==> src/rtl/cc_life_counter.sv <==
// rtl/cc_life_counter.sv - frog life counter FSM (GAMEOVER/ALIVE/GRACE), registered outputs.
// Define CC_LIFE_COUNTER_GRACE_EN to build the GRACE invulnerability state and its timer.
module cc_life_counter #(
  parameter int LIFECOUNTER_DATAWIDTH   = 3,
  parameter int LIFECOUNTER_INITLIVES   = 3,
  parameter int LIFECOUNTER_MAXLIVES    = 7,
  parameter int LIFECOUNTER_GRACEWIDTH  = 26,
  parameter int LIFECOUNTER_GRACECYCLES = 50000000
) (
  input  logic                             CC_LIFE_COUNTER_CLOCK_50,
  input  logic                             CC_LIFE_COUNTER_RESET_InLow,
  input  logic                             CC_LIFE_COUNTER_load_InHigh,
  input  logic                             CC_LIFE_COUNTER_hit_InHigh,
  input  logic                             CC_LIFE_COUNTER_bonus_InHigh,
  output logic [LIFECOUNTER_DATAWIDTH-1:0] CC_LIFE_COUNTER_data_OutBUS,
  output logic                             CC_LIFE_COUNTER_gameover_OutHigh,
  output logic                             CC_LIFE_COUNTER_invincible_OutHigh,
  output logic                             CC_LIFE_COUNTER_lost_OutHigh
);

  localparam logic [1:0] ST_GAMEOVER = 2'd0;
  localparam logic [1:0] ST_ALIVE    = 2'd1;
`ifdef CC_LIFE_COUNTER_GRACE_EN
  localparam logic [1:0] ST_GRACE    = 2'd2;
  localparam logic [LIFECOUNTER_GRACEWIDTH-1:0] GRACE_LOAD =
    LIFECOUNTER_GRACEWIDTH'(LIFECOUNTER_GRACECYCLES - 1);
`endif

  localparam logic [LIFECOUNTER_DATAWIDTH-1:0] INIT_C = LIFECOUNTER_DATAWIDTH'(LIFECOUNTER_INITLIVES);
  localparam logic [LIFECOUNTER_DATAWIDTH-1:0] MAX_C  = LIFECOUNTER_DATAWIDTH'(LIFECOUNTER_MAXLIVES);
  localparam logic [LIFECOUNTER_DATAWIDTH-1:0] ONE_C  = LIFECOUNTER_DATAWIDTH'(1);

  logic [1:0]                       state_q, state_d;
  logic [LIFECOUNTER_DATAWIDTH-1:0] count_q, count_d;
  logic                             lost_q, lost_d;
  logic                             gameover_q;
`ifdef CC_LIFE_COUNTER_GRACE_EN
  logic [LIFECOUNTER_GRACEWIDTH-1:0] timer_q, timer_d;
  logic                              invincible_q;
`endif

  always_comb begin
    state_d = state_q;
    count_d = count_q;
    lost_d  = 1'b0;
`ifdef CC_LIFE_COUNTER_GRACE_EN
    timer_d = timer_q;
`endif
    if (CC_LIFE_COUNTER_load_InHigh) begin
      count_d = INIT_C;
      state_d = ST_ALIVE;
`ifdef CC_LIFE_COUNTER_GRACE_EN
      timer_d = '0;
`endif
    end else begin
      case (state_q)
        ST_ALIVE: begin
          // A hit swallows a same-cycle bonus.
          if (CC_LIFE_COUNTER_hit_InHigh) begin
            lost_d = 1'b1;
            if (count_q > ONE_C) begin
              count_d = count_q - ONE_C;
`ifdef CC_LIFE_COUNTER_GRACE_EN
              state_d = ST_GRACE;
              timer_d = GRACE_LOAD;
`endif
            end else begin
              count_d = '0;
              state_d = ST_GAMEOVER;
            end
          end else if (CC_LIFE_COUNTER_bonus_InHigh && (count_q < MAX_C)) begin
            count_d = count_q + ONE_C;
          end
        end
`ifdef CC_LIFE_COUNTER_GRACE_EN
        ST_GRACE: begin
          if (CC_LIFE_COUNTER_bonus_InHigh && (count_q < MAX_C)) begin
            count_d = count_q + ONE_C;
          end
          if (timer_q == '0) begin
            state_d = ST_ALIVE;
          end else begin
            timer_d = timer_q - 1'b1;
          end
        end
`endif
        default: begin
          count_d = '0;
          state_d = ST_GAMEOVER;
        end
      endcase
    end
  end

  always_ff @(posedge CC_LIFE_COUNTER_CLOCK_50) begin
    if (!CC_LIFE_COUNTER_RESET_InLow) begin
      state_q    <= ST_GAMEOVER;
      count_q    <= '0;
      lost_q     <= 1'b0;
      gameover_q <= 1'b1;
    end else begin
      state_q    <= state_d;
      count_q    <= count_d;
      lost_q     <= lost_d;
      gameover_q <= (state_d == ST_GAMEOVER);
    end
  end

`ifdef CC_LIFE_COUNTER_GRACE_EN
  always_ff @(posedge CC_LIFE_COUNTER_CLOCK_50) begin
    if (!CC_LIFE_COUNTER_RESET_InLow) begin
      timer_q      <= '0;
      invincible_q <= 1'b0;
    end else begin
      timer_q      <= timer_d;
      invincible_q <= (state_d == ST_GRACE);
    end
  end

  assign CC_LIFE_COUNTER_invincible_OutHigh = invincible_q;
`else
  assign CC_LIFE_COUNTER_invincible_OutHigh = 1'b0;
`endif

  assign CC_LIFE_COUNTER_data_OutBUS      = count_q;
  assign CC_LIFE_COUNTER_gameover_OutHigh = gameover_q;
  assign CC_LIFE_COUNTER_lost_OutHigh     = lost_q;

endmodule

==> config.mk <==
export PLATFORM = asap7
export DESIGN_NAME = cc_life_counter
export DESIGN_NICKNAME = d
export VERILOG_FILES = /design/src/rtl/cc_life_counter.sv
export SDC_FILE = /design/constraint.sdc
export NUM_CORES = 1
export LEC_CHECK = 0
export ABC_AREA = 1
export ABC_CLOCK_PERIOD_IN_PS = 210
export BUFFER_PORTS_ARGS = -buffer_cell BUFx2_ASAP7_75t_R
export CELL_PAD_IN_SITES_DETAIL_PLACEMENT = 0
export CELL_PAD_IN_SITES_GLOBAL_PLACEMENT = 2
export CORE_MARGIN = 2
export CORE_UTILIZATION = 33
export CORNER = BC
export DETAILED_ROUTE_END_ITERATION = 10
export PLACE_DENSITY_LB_ADDON = 0.12
export SLEW_MARGIN = 25
export SYNTH_ARGS = -nofsm -noshare
export SYNTH_HDL_FRONTEND = slang
export SYNTH_SLANG_ARGS = --single-unit
==> constraint.sdc <==
# times in ps, capacitances in fF
create_clock -name CC_LIFE_COUNTER_CLOCK_50 -period 210 [get_ports CC_LIFE_COUNTER_CLOCK_50]
set_input_delay 0 -clock CC_LIFE_COUNTER_CLOCK_50 [delete_from_list [all_inputs] [get_ports CC_LIFE_COUNTER_CLOCK_50]]
set_output_delay 0 -clock CC_LIFE_COUNTER_CLOCK_50 [all_outputs]
set_load 0.5 [all_outputs]
==> results of run 1 <==
[flip-flops by register name, summed over array words and instances (netlist names)]
| name | count |
|---|---|
| CC_LIFE_COUNTER_data_OutBUS | 3 |
| CC_LIFE_COUNTER_gameover_OutHigh | 1 |
| CC_LIFE_COUNTER_lost_OutHigh | 1 |
| state_q | 1 |
[cell usage in the layout (no fill, tap or decap)]
cell      count
AND2x4        1
AO21x1        1
AOI21x1       2
NAND2x1       3
INVx2         3
TIELOx1       1
AND3x1        1
DFFHQNx1      6
XOR2x1        1
BUFx2        17
OAI21x1       7
AND4x1        1
INVx1         7
NOR3x1        1
NOR2x1        5
NAND2x2       2
NOR2x2        2
INVx4         1
[worst max-delay path: cells and delay by family, from the launching register on]
| family | cells | cell delay, ps |
|---|---|---|
| and+or+nand+nor | 2 | 49 |
| buffers and inverters | 1 | 13 |
| DFF | 1 | 62 |
| AOI/OAI and AO/OA | 1 | 9 |
[repair_timing]
item,in CTS,in global routing
hold buffers,5,0
setup endpoints to repair,0,0
endpoints found under the hold margin,6,0
[stage by stage]
| stage | setup slack (ps) | hold slack [ps] |
|---|---|---|
| floorplan | 83.32 | -2.683 |
| global placement | 70.18 | 17.51 |
| detailed placement | 68.70 | 17.73 |
| CTS | 70.48 | 0.1334 |
| global route | 68.83 | 1.724 |
| finish | 70.03 | -0.2388 |
[power by group through the flow]
stage | Combinational [mW] | Clock [mW] | Sequential [mW]
5_1_grt | 0.0261 | 0.0368 | 0.0496
2_1_floorplan | 0.0231 | 0 | 0.0475
3_5_place_dp | 0.0236 | 0 | 0.0506
4_1_cts | 0.0250 | 0.0355 | 0.0495
6_report | 0.0248 | 0.0358 | 0.0495
3_3_place_gp | 0.0236 | 0 | 0.0505
[layout make-up]
cell class / count / area [um^2]
tie cells: 1 / 0.04374
well taps: 28 / 0.8165
inverters: 11 / 0.5686
fillers: 90 / 8.004
multi-input cells: 27 / 3.091
flip-flops and latches: 6 / 1.750
clock buffers: 3 / 0.2187
repair buffers: 14 / 1.021
[logic make-up after synthesis]
logic type             count (synthesis)
buffers and inverters                 14
AND/OR/NAND/NOR                       16
other                                  1
AO/OA/AOI/OAI                         10
XOR/XNOR                               1
flip-flops                             6
[metal layers]
metal  share of wire (%)  GRT usage [%]  wire length (um)  vias to the layer above
M7                     0              0                 0                        -
M6                     0              0                 0                        0
M5                   2.9         0.8568                 3                        0
M4                   8.8          1.753                 9                        7
M3                    45          3.758                46                       13
M2                    41          3.830                42                      201
M1                     -              -                 -                      168
[worst max path at each step]
stage	to	slack (ps)
after floorplan	CC_LIFE_COUNTER_data_OutBUS[1]	83
after global placement	CC_LIFE_COUNTER_data_OutBUS[1]	70
after detailed placement	CC_LIFE_COUNTER_data_OutBUS[1]	69
after CTS	CC_LIFE_COUNTER_data_OutBUS[2]	70
after global routing	CC_LIFE_COUNTER_data_OutBUS[2]	69
final	CC_LIFE_COUNTER_data_OutBUS[2]	70
==> metrics, run 1 <==
post-synthesis simple-gate area fraction 30.58%; Initial Utilization 37.50%; reg-to-reg endpoint CC_LIFE_COUNTER_data_OutBUS[2]; RSZ-0062 raised after global routing no; Core Util, Final about half; Max stage delay on crit path ~62 ps; Hold EP CC_LIFE_COUNTER_gameover_OutHigh; Synth cell types 19; sequential-to-total area share from yosys stat between 30% and 40%; Tightest Pin Transition 67.55 ps; Post-CTS Setup Inserts 0; ant diodes 0; vias per inst between 4 and 5; drt first pass iters 2; post-synthesis xor/xnor area fraction between 3 and 4%; Pins Over Slew Limit 0; CTS Buf Count 3; Placer Congestion 0.5126; Final setup viols 0; all-layer global routing usage 2.063%; CP Launch Type flop; final hold viol count 1; switching part of the total power a little under a third; worst vdd ir 2.898 mV; Routed Antenna Nets 0; Clock Power Share between 30% and 40%; combinational share of power between 20% and 30%; Via Count about 400; sw power about 35 uW; I/O Pins 11; f_max between 7 and 8 GHz; first-pass GRT wire length between 150 and 200 um; Req. time, crit path between 200 and 250 ps; Register-to-Register Path Depth 4; number of global-route vias before repair between 300 and 400; Worst Clk Skew between 0.9 and 1 ps; R2R Path Start CC_LIFE_COUNTER_data_OutBUS[1]; PD cells about 15000 nW/um^2; Clock H-tree levels 1; top-area cell type share of the netlist area 30.08%; post-route cell area around 7.5 um^2; Rows 14; Hold Path Class in -> reg; area growth from synthesis to final layout 29.08%; max-cap violations 0; clock tree buffer depth 2; Post-Syn Area 5.817 um^2; complex-gate fraction of the synthesized area between 15 and 20%; Synth area leader DFFHQNx1; cell internal pwr between 70 and 80 uW; critical path class reg -> reg; setup TNS 0 ps; adder-cell area share of the yosys netlist 0%; fraction of layout cells with a size suffix above 1 a little over two fifths; die area 67.21 um^2; # nets final 69; largest net degree at the start of global routing 7; CTS tree built; Die Span X a little over 8 um; CORE AREA 15.51 um^2; main combinational cell family by area after synthesis simple AND/OR/NAND/NOR gates; fin crit share about two thirds; DRT Wirelength between 100 and 150 um; flop-to-flop setup slack 70 ps; CP max stage cell DFFHQNx1; status finished, violations left; leading post-synthesis cells by cell area DFFHQNx1 30%, OAI21x1 14%, NOR2x1 7.5%; final hold slack -0.2388 ps; clock slew at reported path FFs ~10 ps; post-cts repair resize count 0; yosys warns 1; Initial DRC Count 7; Final Critical Period 140.0 ps; dpl cells between 80 and 90; Skew-Pair Late Insertion Delay about 27 ps; CP Capture Type flop; Post-synth top flop DFFHQNx1; clock sinks 6; sequential group share of total power 44.9%; arrival time worst endpoint 160 ps; failing checks hold timing; Mean Syn Cell Area approximately 0.12 um^2; Post-Layout Cell Count 90; Post-route DRC 0; Hold Path Stages 3; Worst slew margin approximately 80%; post-DP HPWL 88.30 um; asr flop ratio synth 0%; GRT overflow 0; Max FO, Critical Path 6; Port Buf Inserts 9; Yosys reg bits 6; Post-synth top cells 7 x INVx1, 7 x OAI21x1, 6 x DFFHQNx1; Power, Total roughly 110 uW; placed inst area 6.926 um^2; Hold Startpoint CC_LIFE_COUNTER_RESET_InLow; synthesized netlist cell count 48; root buffer cell BUFx2; CP startpoint CC_LIFE_COUNTER_data_OutBUS[1]; Die H a little over 8 um; routed length per instance between 1 and 1.5 um; Net Count, Synth between 50 and 60; crit-path cells AND2x4 > OAI21x1 > AND4x1 > BUFx2; Static Leak just under 4 nW
(Power assumes the default switching activity.)
==> run 2, diff against run 1 <==
ABC_AREA = 0   (was 1)
ABC_CLOCK_PERIOD_IN_PS = 150   (was 210)
CORE_AREA = 2 2 6.1 6.3   (was default)
CORE_MARGIN = default   (was 2)
CORE_UTILIZATION = default   (was 33)
DIE_AREA = 0 0 8.1 8.3   (was default)
clock period = 150 ps   (was 210 ps; I/O delays follow)
==> run 2 against run 1 <==
Against the previous run: the flow now finishes without violations; cell area is 8.9% lower; clock skew is 0.59 ps higher; worst setup slack worse by 60 ps; count of clock-buffer cells in the layout stayed put; first-iteration DRC count is 14% lower; register-to-register slack worse by 60 ps; power is 31% higher; critical endpoint is now CC_LIFE_COUNTER_data_OutBUS[1].
==> metrics, run 2 <==
most common cell after layout, fill and taps aside BUFx2; multi-input logic area around 2.2 um^2; sequential-to-total area share from yosys stat between 30% and 40%; max-cap violations 0; first-pass GRT wire length between 150 and 200 um; Die Span X 8.100 um; Filler cells 89; Placer Congestion approximately 0.48; crit-path cells BUFx3 > NAND2x1 > OA211x2 > OR3x1 > AOI221x1; I/O Pins 11; Initial DRC Count 6; Yosys reg bits 6; post-DP HPWL 89.90 um; number of global-route vias before repair between 300 and 400; setup TNS 0 ps; worst setup margin 10.51 ps; Via Count 380; GR Util M4 about 2.1%; Worst Clk Skew approximately 1.5 ps; Post-synth top cells 8 x INVx1, 6 x DFFHQNx1, 3 x AOI21x1, 3 x OR3x1; f_max a little over 7 GHz; Final setup viols 0; CP Capture Type flop; most frequent cells in the layout 17 x BUFx2, 8 x INVx1, 6 x DFFHQNx1; critical path class reg -> reg; CP Launch Type flop; clock tree buffer depth 2; Max FO, Critical Path 4; final hold slack approximately 0.23 ps; # nets final 64; Setup WS pre-CTS ~8.8 ps; Routed Antenna Nets 0; global routing's busiest layer M3; Synth area leader DFFHQNx1; vias per inst approximately 4.4; asr flop ratio synth 0%; Synth cell types 18; Initial Utilization 27.48%; yosys warns 1; Static Leak approximately 3.8 nW; CP max stage cell DFFHQNx1; area occupied by registers 1.750 um^2; CORE AREA 16.18 um^2; top-count cell post-synth INVx1; M2 usage under 10%; Port Buf Inserts 9; RSZ-0062 raised after global routing no; ant diodes 0; Clock H-tree levels 1; max FFs per register 3; GRT overflow 0; final hold viol count 0; Die H slightly above 8 um; fraction of layout cells with a size suffix above 1 a little under half; clock slew at reported path FFs approximately 10 ps; Net Count, Synth between 40 and 50; arrival time worst endpoint between 150 and 200 ps; synthesized netlist cell count 37; fin crit share between 90 and 100%; Skew-Pair Late Insertion Delay between 20 and 30 ps; Post-route DRC 0; die area ~67 um^2; root buffer cell BUFx2; largest net degree at the start of global routing 6; worst vdd ir 4.608 mV; Post-synth top flop DFFHQNx1; Tightest Pin Transition approximately 26 ps; Final Critical Period between 100 and 150 ps; area growth from synthesis to final layout 53.77%; Mean Syn Cell Area around 0.12 um^2; Rows 15; all-layer global routing usage roughly 2.1%; status finished, final reports clean; Req. time, crit path ~170 ps; DRT Wirelength between 100 and 150 um; Hold Path Class in -> reg; drt first pass iters 2; Post-Syn Area around 4.4 um^2; Max stage delay on crit path 44 ps; WP buf/inv 1; CP delay by family, top flip-flops; CTS tree built; post-cts repair resize count 0; Pins Over Slew Limit 0; Worst slew margin 91.89%; routed length per instance about 1.2 um; leading post-synthesis cells by cell area DFFHQNx1 39%, AOI21x1 7.9%, INVx1 7.9%; M3 track demand over resource 4.085%; clock sinks 6; top-area cell type share of the netlist area between 30% and 40%; PD cells approximately 21000 nW/um^2; CTS Buf Count 3
-- run 2: final cells by class --
type                            count  area share [%]
Tie cell                            1          0.6397
Clock buffer                        3           3.198
Multi-Input combinational cell     21           32.62
Sequential cell                     6           25.59
Inverter                            8           5.117
Timing Repair Buffer               18           20.04
Tap cell                           30           12.79
-- run 2: path summary, 6_finish.rpt --
| path | from | to | slack, ps | cells after the start |
|---|---|---|---|---|
| min | CC_LIFE_COUNTER_bonus_InHigh | CC_LIFE_COUNTER_data_OutBUS[1] | 0.2 | 3 |
| max | CC_LIFE_COUNTER_data_OutBUS[1] | CC_LIFE_COUNTER_data_OutBUS[1] | 11 | 5 |
| min reg2reg | CC_LIFE_COUNTER_data_OutBUS[1] | CC_LIFE_COUNTER_data_OutBUS[1] | 61 | 2 |
| max reg2reg | CC_LIFE_COUNTER_data_OutBUS[1] | CC_LIFE_COUNTER_data_OutBUS[1] | 11 | 5 |
-- run 2: logic make-up (layout without fill, tap and decap cells) --
family          after synthesis  count (layout)  synth area share (%)
compound gates               10              10                 27.54
buf+inv                       9              29                 9.508
flops                         6               6                 39.34
other cells                   1               1                0.9836
simple gates                 11              11                 22.62
-- run 2: power breakdown --
| group | switching (mW) | internal (mW) |
|---|---|---|
| Combinational | 0.0137 | 0.0154 |
| Clock | 0.0228 | 0.0266 |
| Sequential | 0.00194 | 0.0636 |
-- run 2: repair_timing --
item	4_1_cts	5_1_grt
hold endpoints to repair	6	0
setup buffers	0	0
hold buffers	5	0
setup endpoints to repair	0	0
-- run 2: worst reg2reg max path: stages (launching register included) --
cell and delay (ps):
DFFHQNx1 44, BUFx3 19, NAND2x1 10, OA211x2 24
OR3x1 22, AOI221x1 11
-- run 2: per-layer routing --
metal / share of wire [%] / wire length (um)
M7: 0 / 0
M6: 0 / 0
M5: 2.0 / 2
M4: 14 / 14
M3: 46 / 46
M2: 38 / 38
-- run 2: per-stage QoR --
stage	total power, mW	area, um^2	instances	util, %
2_1_floorplan	0.08251	4.447	37	-
3_3_place_gp	0.09433	6.255	79	38.65
3_5_place_dp	0.09432	6.255	79	38.65
4_1_cts	0.1446	6.838	87	42.25
5_1_grt	0.1481	6.838	87	42.25
6_report	0.1441	6.838	87	42.25
==> run 3, diff against run 2 <==
SETUP_SLACK_MARGIN = 40.0   (was default)
==> run 3 against run 2 <==
Against the previous run: core utilization up 2.1 points; non-clock buffer count up 3; clock power down 3%; power up 1.8%; flip-flop and latch count unchanged; critical path type unchanged; largest cell class unchanged.
==> metrics, run 3 (same netlist as run 2, synthesis figures left out) <==
Via Count ~380; Placer Congestion between 0.4 and 0.5; Tightest Pin Transition 26.20 ps; all-layer global routing usage around 2.0%; R2R Path Start CC_LIFE_COUNTER_data_OutBUS[1]; WL M4 roughly 13 um; post-route cell area approximately 7.2 um^2; Static Leak 4.167 nW; most frequent cells in the layout 16 x BUFx2, 8 x INVx1, 8 x BUFx3; f_max 7.438 GHz; Die Span X 8.100 um; Setup WS pre-CTS between 9 and 10 ps; vias per inst between 4 and 5; Req. time, crit path approximately 170 ps; M2 usage ~4%; final hold viol count 0; DRT M2 WL 37 um; I/O Pins 11; flop-to-flop setup slack between 15 and 20 ps; # nets final 67; Worst Clk Skew 1.102 ps; placed inst area 6.255 um^2; clock sinks 6; first-pass GRT wire length roughly 170 um; ant diodes 0; clock slew at reported path FFs 9 ps; RSZ-0062 raised after global routing yes; M3 track demand over resource between 3 and 4%; max FFs per register 3; Routed Antenna Nets 0; die area around 67 um^2; Worst slew margin 91.81%; CP startpoint CC_LIFE_COUNTER_data_OutBUS[1]; Final setup viols 0; Initial DRC Count 5; Max stage delay on crit path roughly 44 ps; critical path class reg -> reg; Initial Utilization a little over a quarter; final hold slack ~1.1 ps; CORE AREA 16.18 um^2; GRT overflow 0; Max FO, Critical Path 4; Die H approximately 8.3 um; PD cells between 20000 and 25000 nW/um^2; Register-to-Register Path Depth 5; Post-route DRC 0; max-cap violations 0; worst vdd ir roughly 3.5 mV; WL M3 roughly 38 um; setup TNS 0 ps; post-DP HPWL between 80 and 90 um; Clock H-tree levels 1; DRT Wirelength approximately 96 um; GR Util M4 under 10%; CP Launch Type flop; arrival time worst endpoint 151 ps; root buffer cell BUFx2; Hold Path Class in -> reg; CTS tree built; largest net degree at the start of global routing 6; clock tree buffer depth 2; Pins Over Slew Limit 0; Core Util, Final between 40% and 50%; number of global-route vias before repair ~380; routed length per instance roughly 1.1 um; most common cell after layout, fill and taps aside BUFx2; Port Buf Inserts 9; CP max stage cell DFFHQNx1; CP Capture Type flop; reg-to-reg endpoint CC_LIFE_COUNTER_data_OutBUS[1]; global routing's busiest layer M2; area growth from synthesis to final layout 61.31%; fin crit share between 80 and 90%; Worst Setup EP CC_LIFE_COUNTER_data_OutBUS[1]; Rows 15; CTS Buf Count 3; worst setup margin approximately 16 ps; Final Critical Period 134.4 ps; fraction of layout cells with a size suffix above 1 roughly half; status finished, final reports clean; drt first pass iters 2; Skew-Pair Late Insertion Delay between 20 and 30 ps; crit-path cells BUFx3 > NAND2x2 > OA211x2 > OR3x1 > AOI221x1
[run 3: changes by cell type in the layout (fill, tap and decap cells not counted), sizes merged]
cell,change
BUF,+3
[run 3: layout make-up]
type / count / area, um^2
Clock buffer: 3 / 0.2187
Tie cell: 1 / 0.04374
Sequential cell: 6 / 1.750
Fill cell: 99 / 9.010
Inverter: 8 / 0.3499
Multi-Input combinational cell: 21 / 2.289
Tap cell: 30 / 0.8748
Timing Repair Buffer: 21 / 1.648
[run 3: per-stage QoR]
stage / cells / power [mW]
after detailed placement: 79 / 0.09420
after global placement: 79 / 0.09421
after global routing: 90 / 0.1521
after CTS: 88 / 0.1455
final: 90 / 0.1467
after floorplan: 37 / 0.08252
[run 3: per-layer routing]
metal | vias to the layer above | share of wire, %
M4 | 5 | 14
M3 | 21 | 40
M7 | - | 0
M2 | 184 | 39
M6 | 0 | 0
M5 | 0 | 6.3
M1 | 167 | -
[run 3: worst min path at each step]
stage	endpoint	from	cells past startpoint	slack (ps)
after floorplan	CC_LIFE_COUNTER_data_OutBUS[2]	CC_LIFE_COUNTER_RESET_InLow	1	-0.5
after global placement	CC_LIFE_COUNTER_data_OutBUS[2]	CC_LIFE_COUNTER_RESET_InLow	2	17
after detailed placement	CC_LIFE_COUNTER_lost_OutHigh	CC_LIFE_COUNTER_hit_InHigh	2	17
after CTS	CC_LIFE_COUNTER_data_OutBUS[2]	CC_LIFE_COUNTER_RESET_InLow	3	1
after global routing	CC_LIFE_COUNTER_data_OutBUS[2]	CC_LIFE_COUNTER_RESET_InLow	3	0.8
final	CC_LIFE_COUNTER_data_OutBUS[2]	CC_LIFE_COUNTER_RESET_InLow	3	1
[run 3: worst max-delay path: cells and delay by family (launching register included)]
kind | cells | cell delay [ps]
AND/OR/NAND/NOR | 2 | 28
buffers and inverters | 1 | 19
flip-flops | 1 | 44
AO/OA/AOI/OAI | 2 | 33
[run 3: what timing repair did]
item | CTS | global route
cloned | 0 | 0
hold endpoints to repair | 6 | 0
setup buffers | 2 | 2
hold buffers | 4 | 0
pin swaps | 6 | 2
setup endpoints to repair | 5 | 6
gates resized for setup | 1 | 0
[run 3: where the power goes]
group	total, mW	switching [mW]	internal [mW]
combinational	0.0329	0.0146	0.0183
sequential	0.0656	0.00190	0.0637
clock	0.0481	0.0216	0.0265
total	0.147	0.0381	0.109
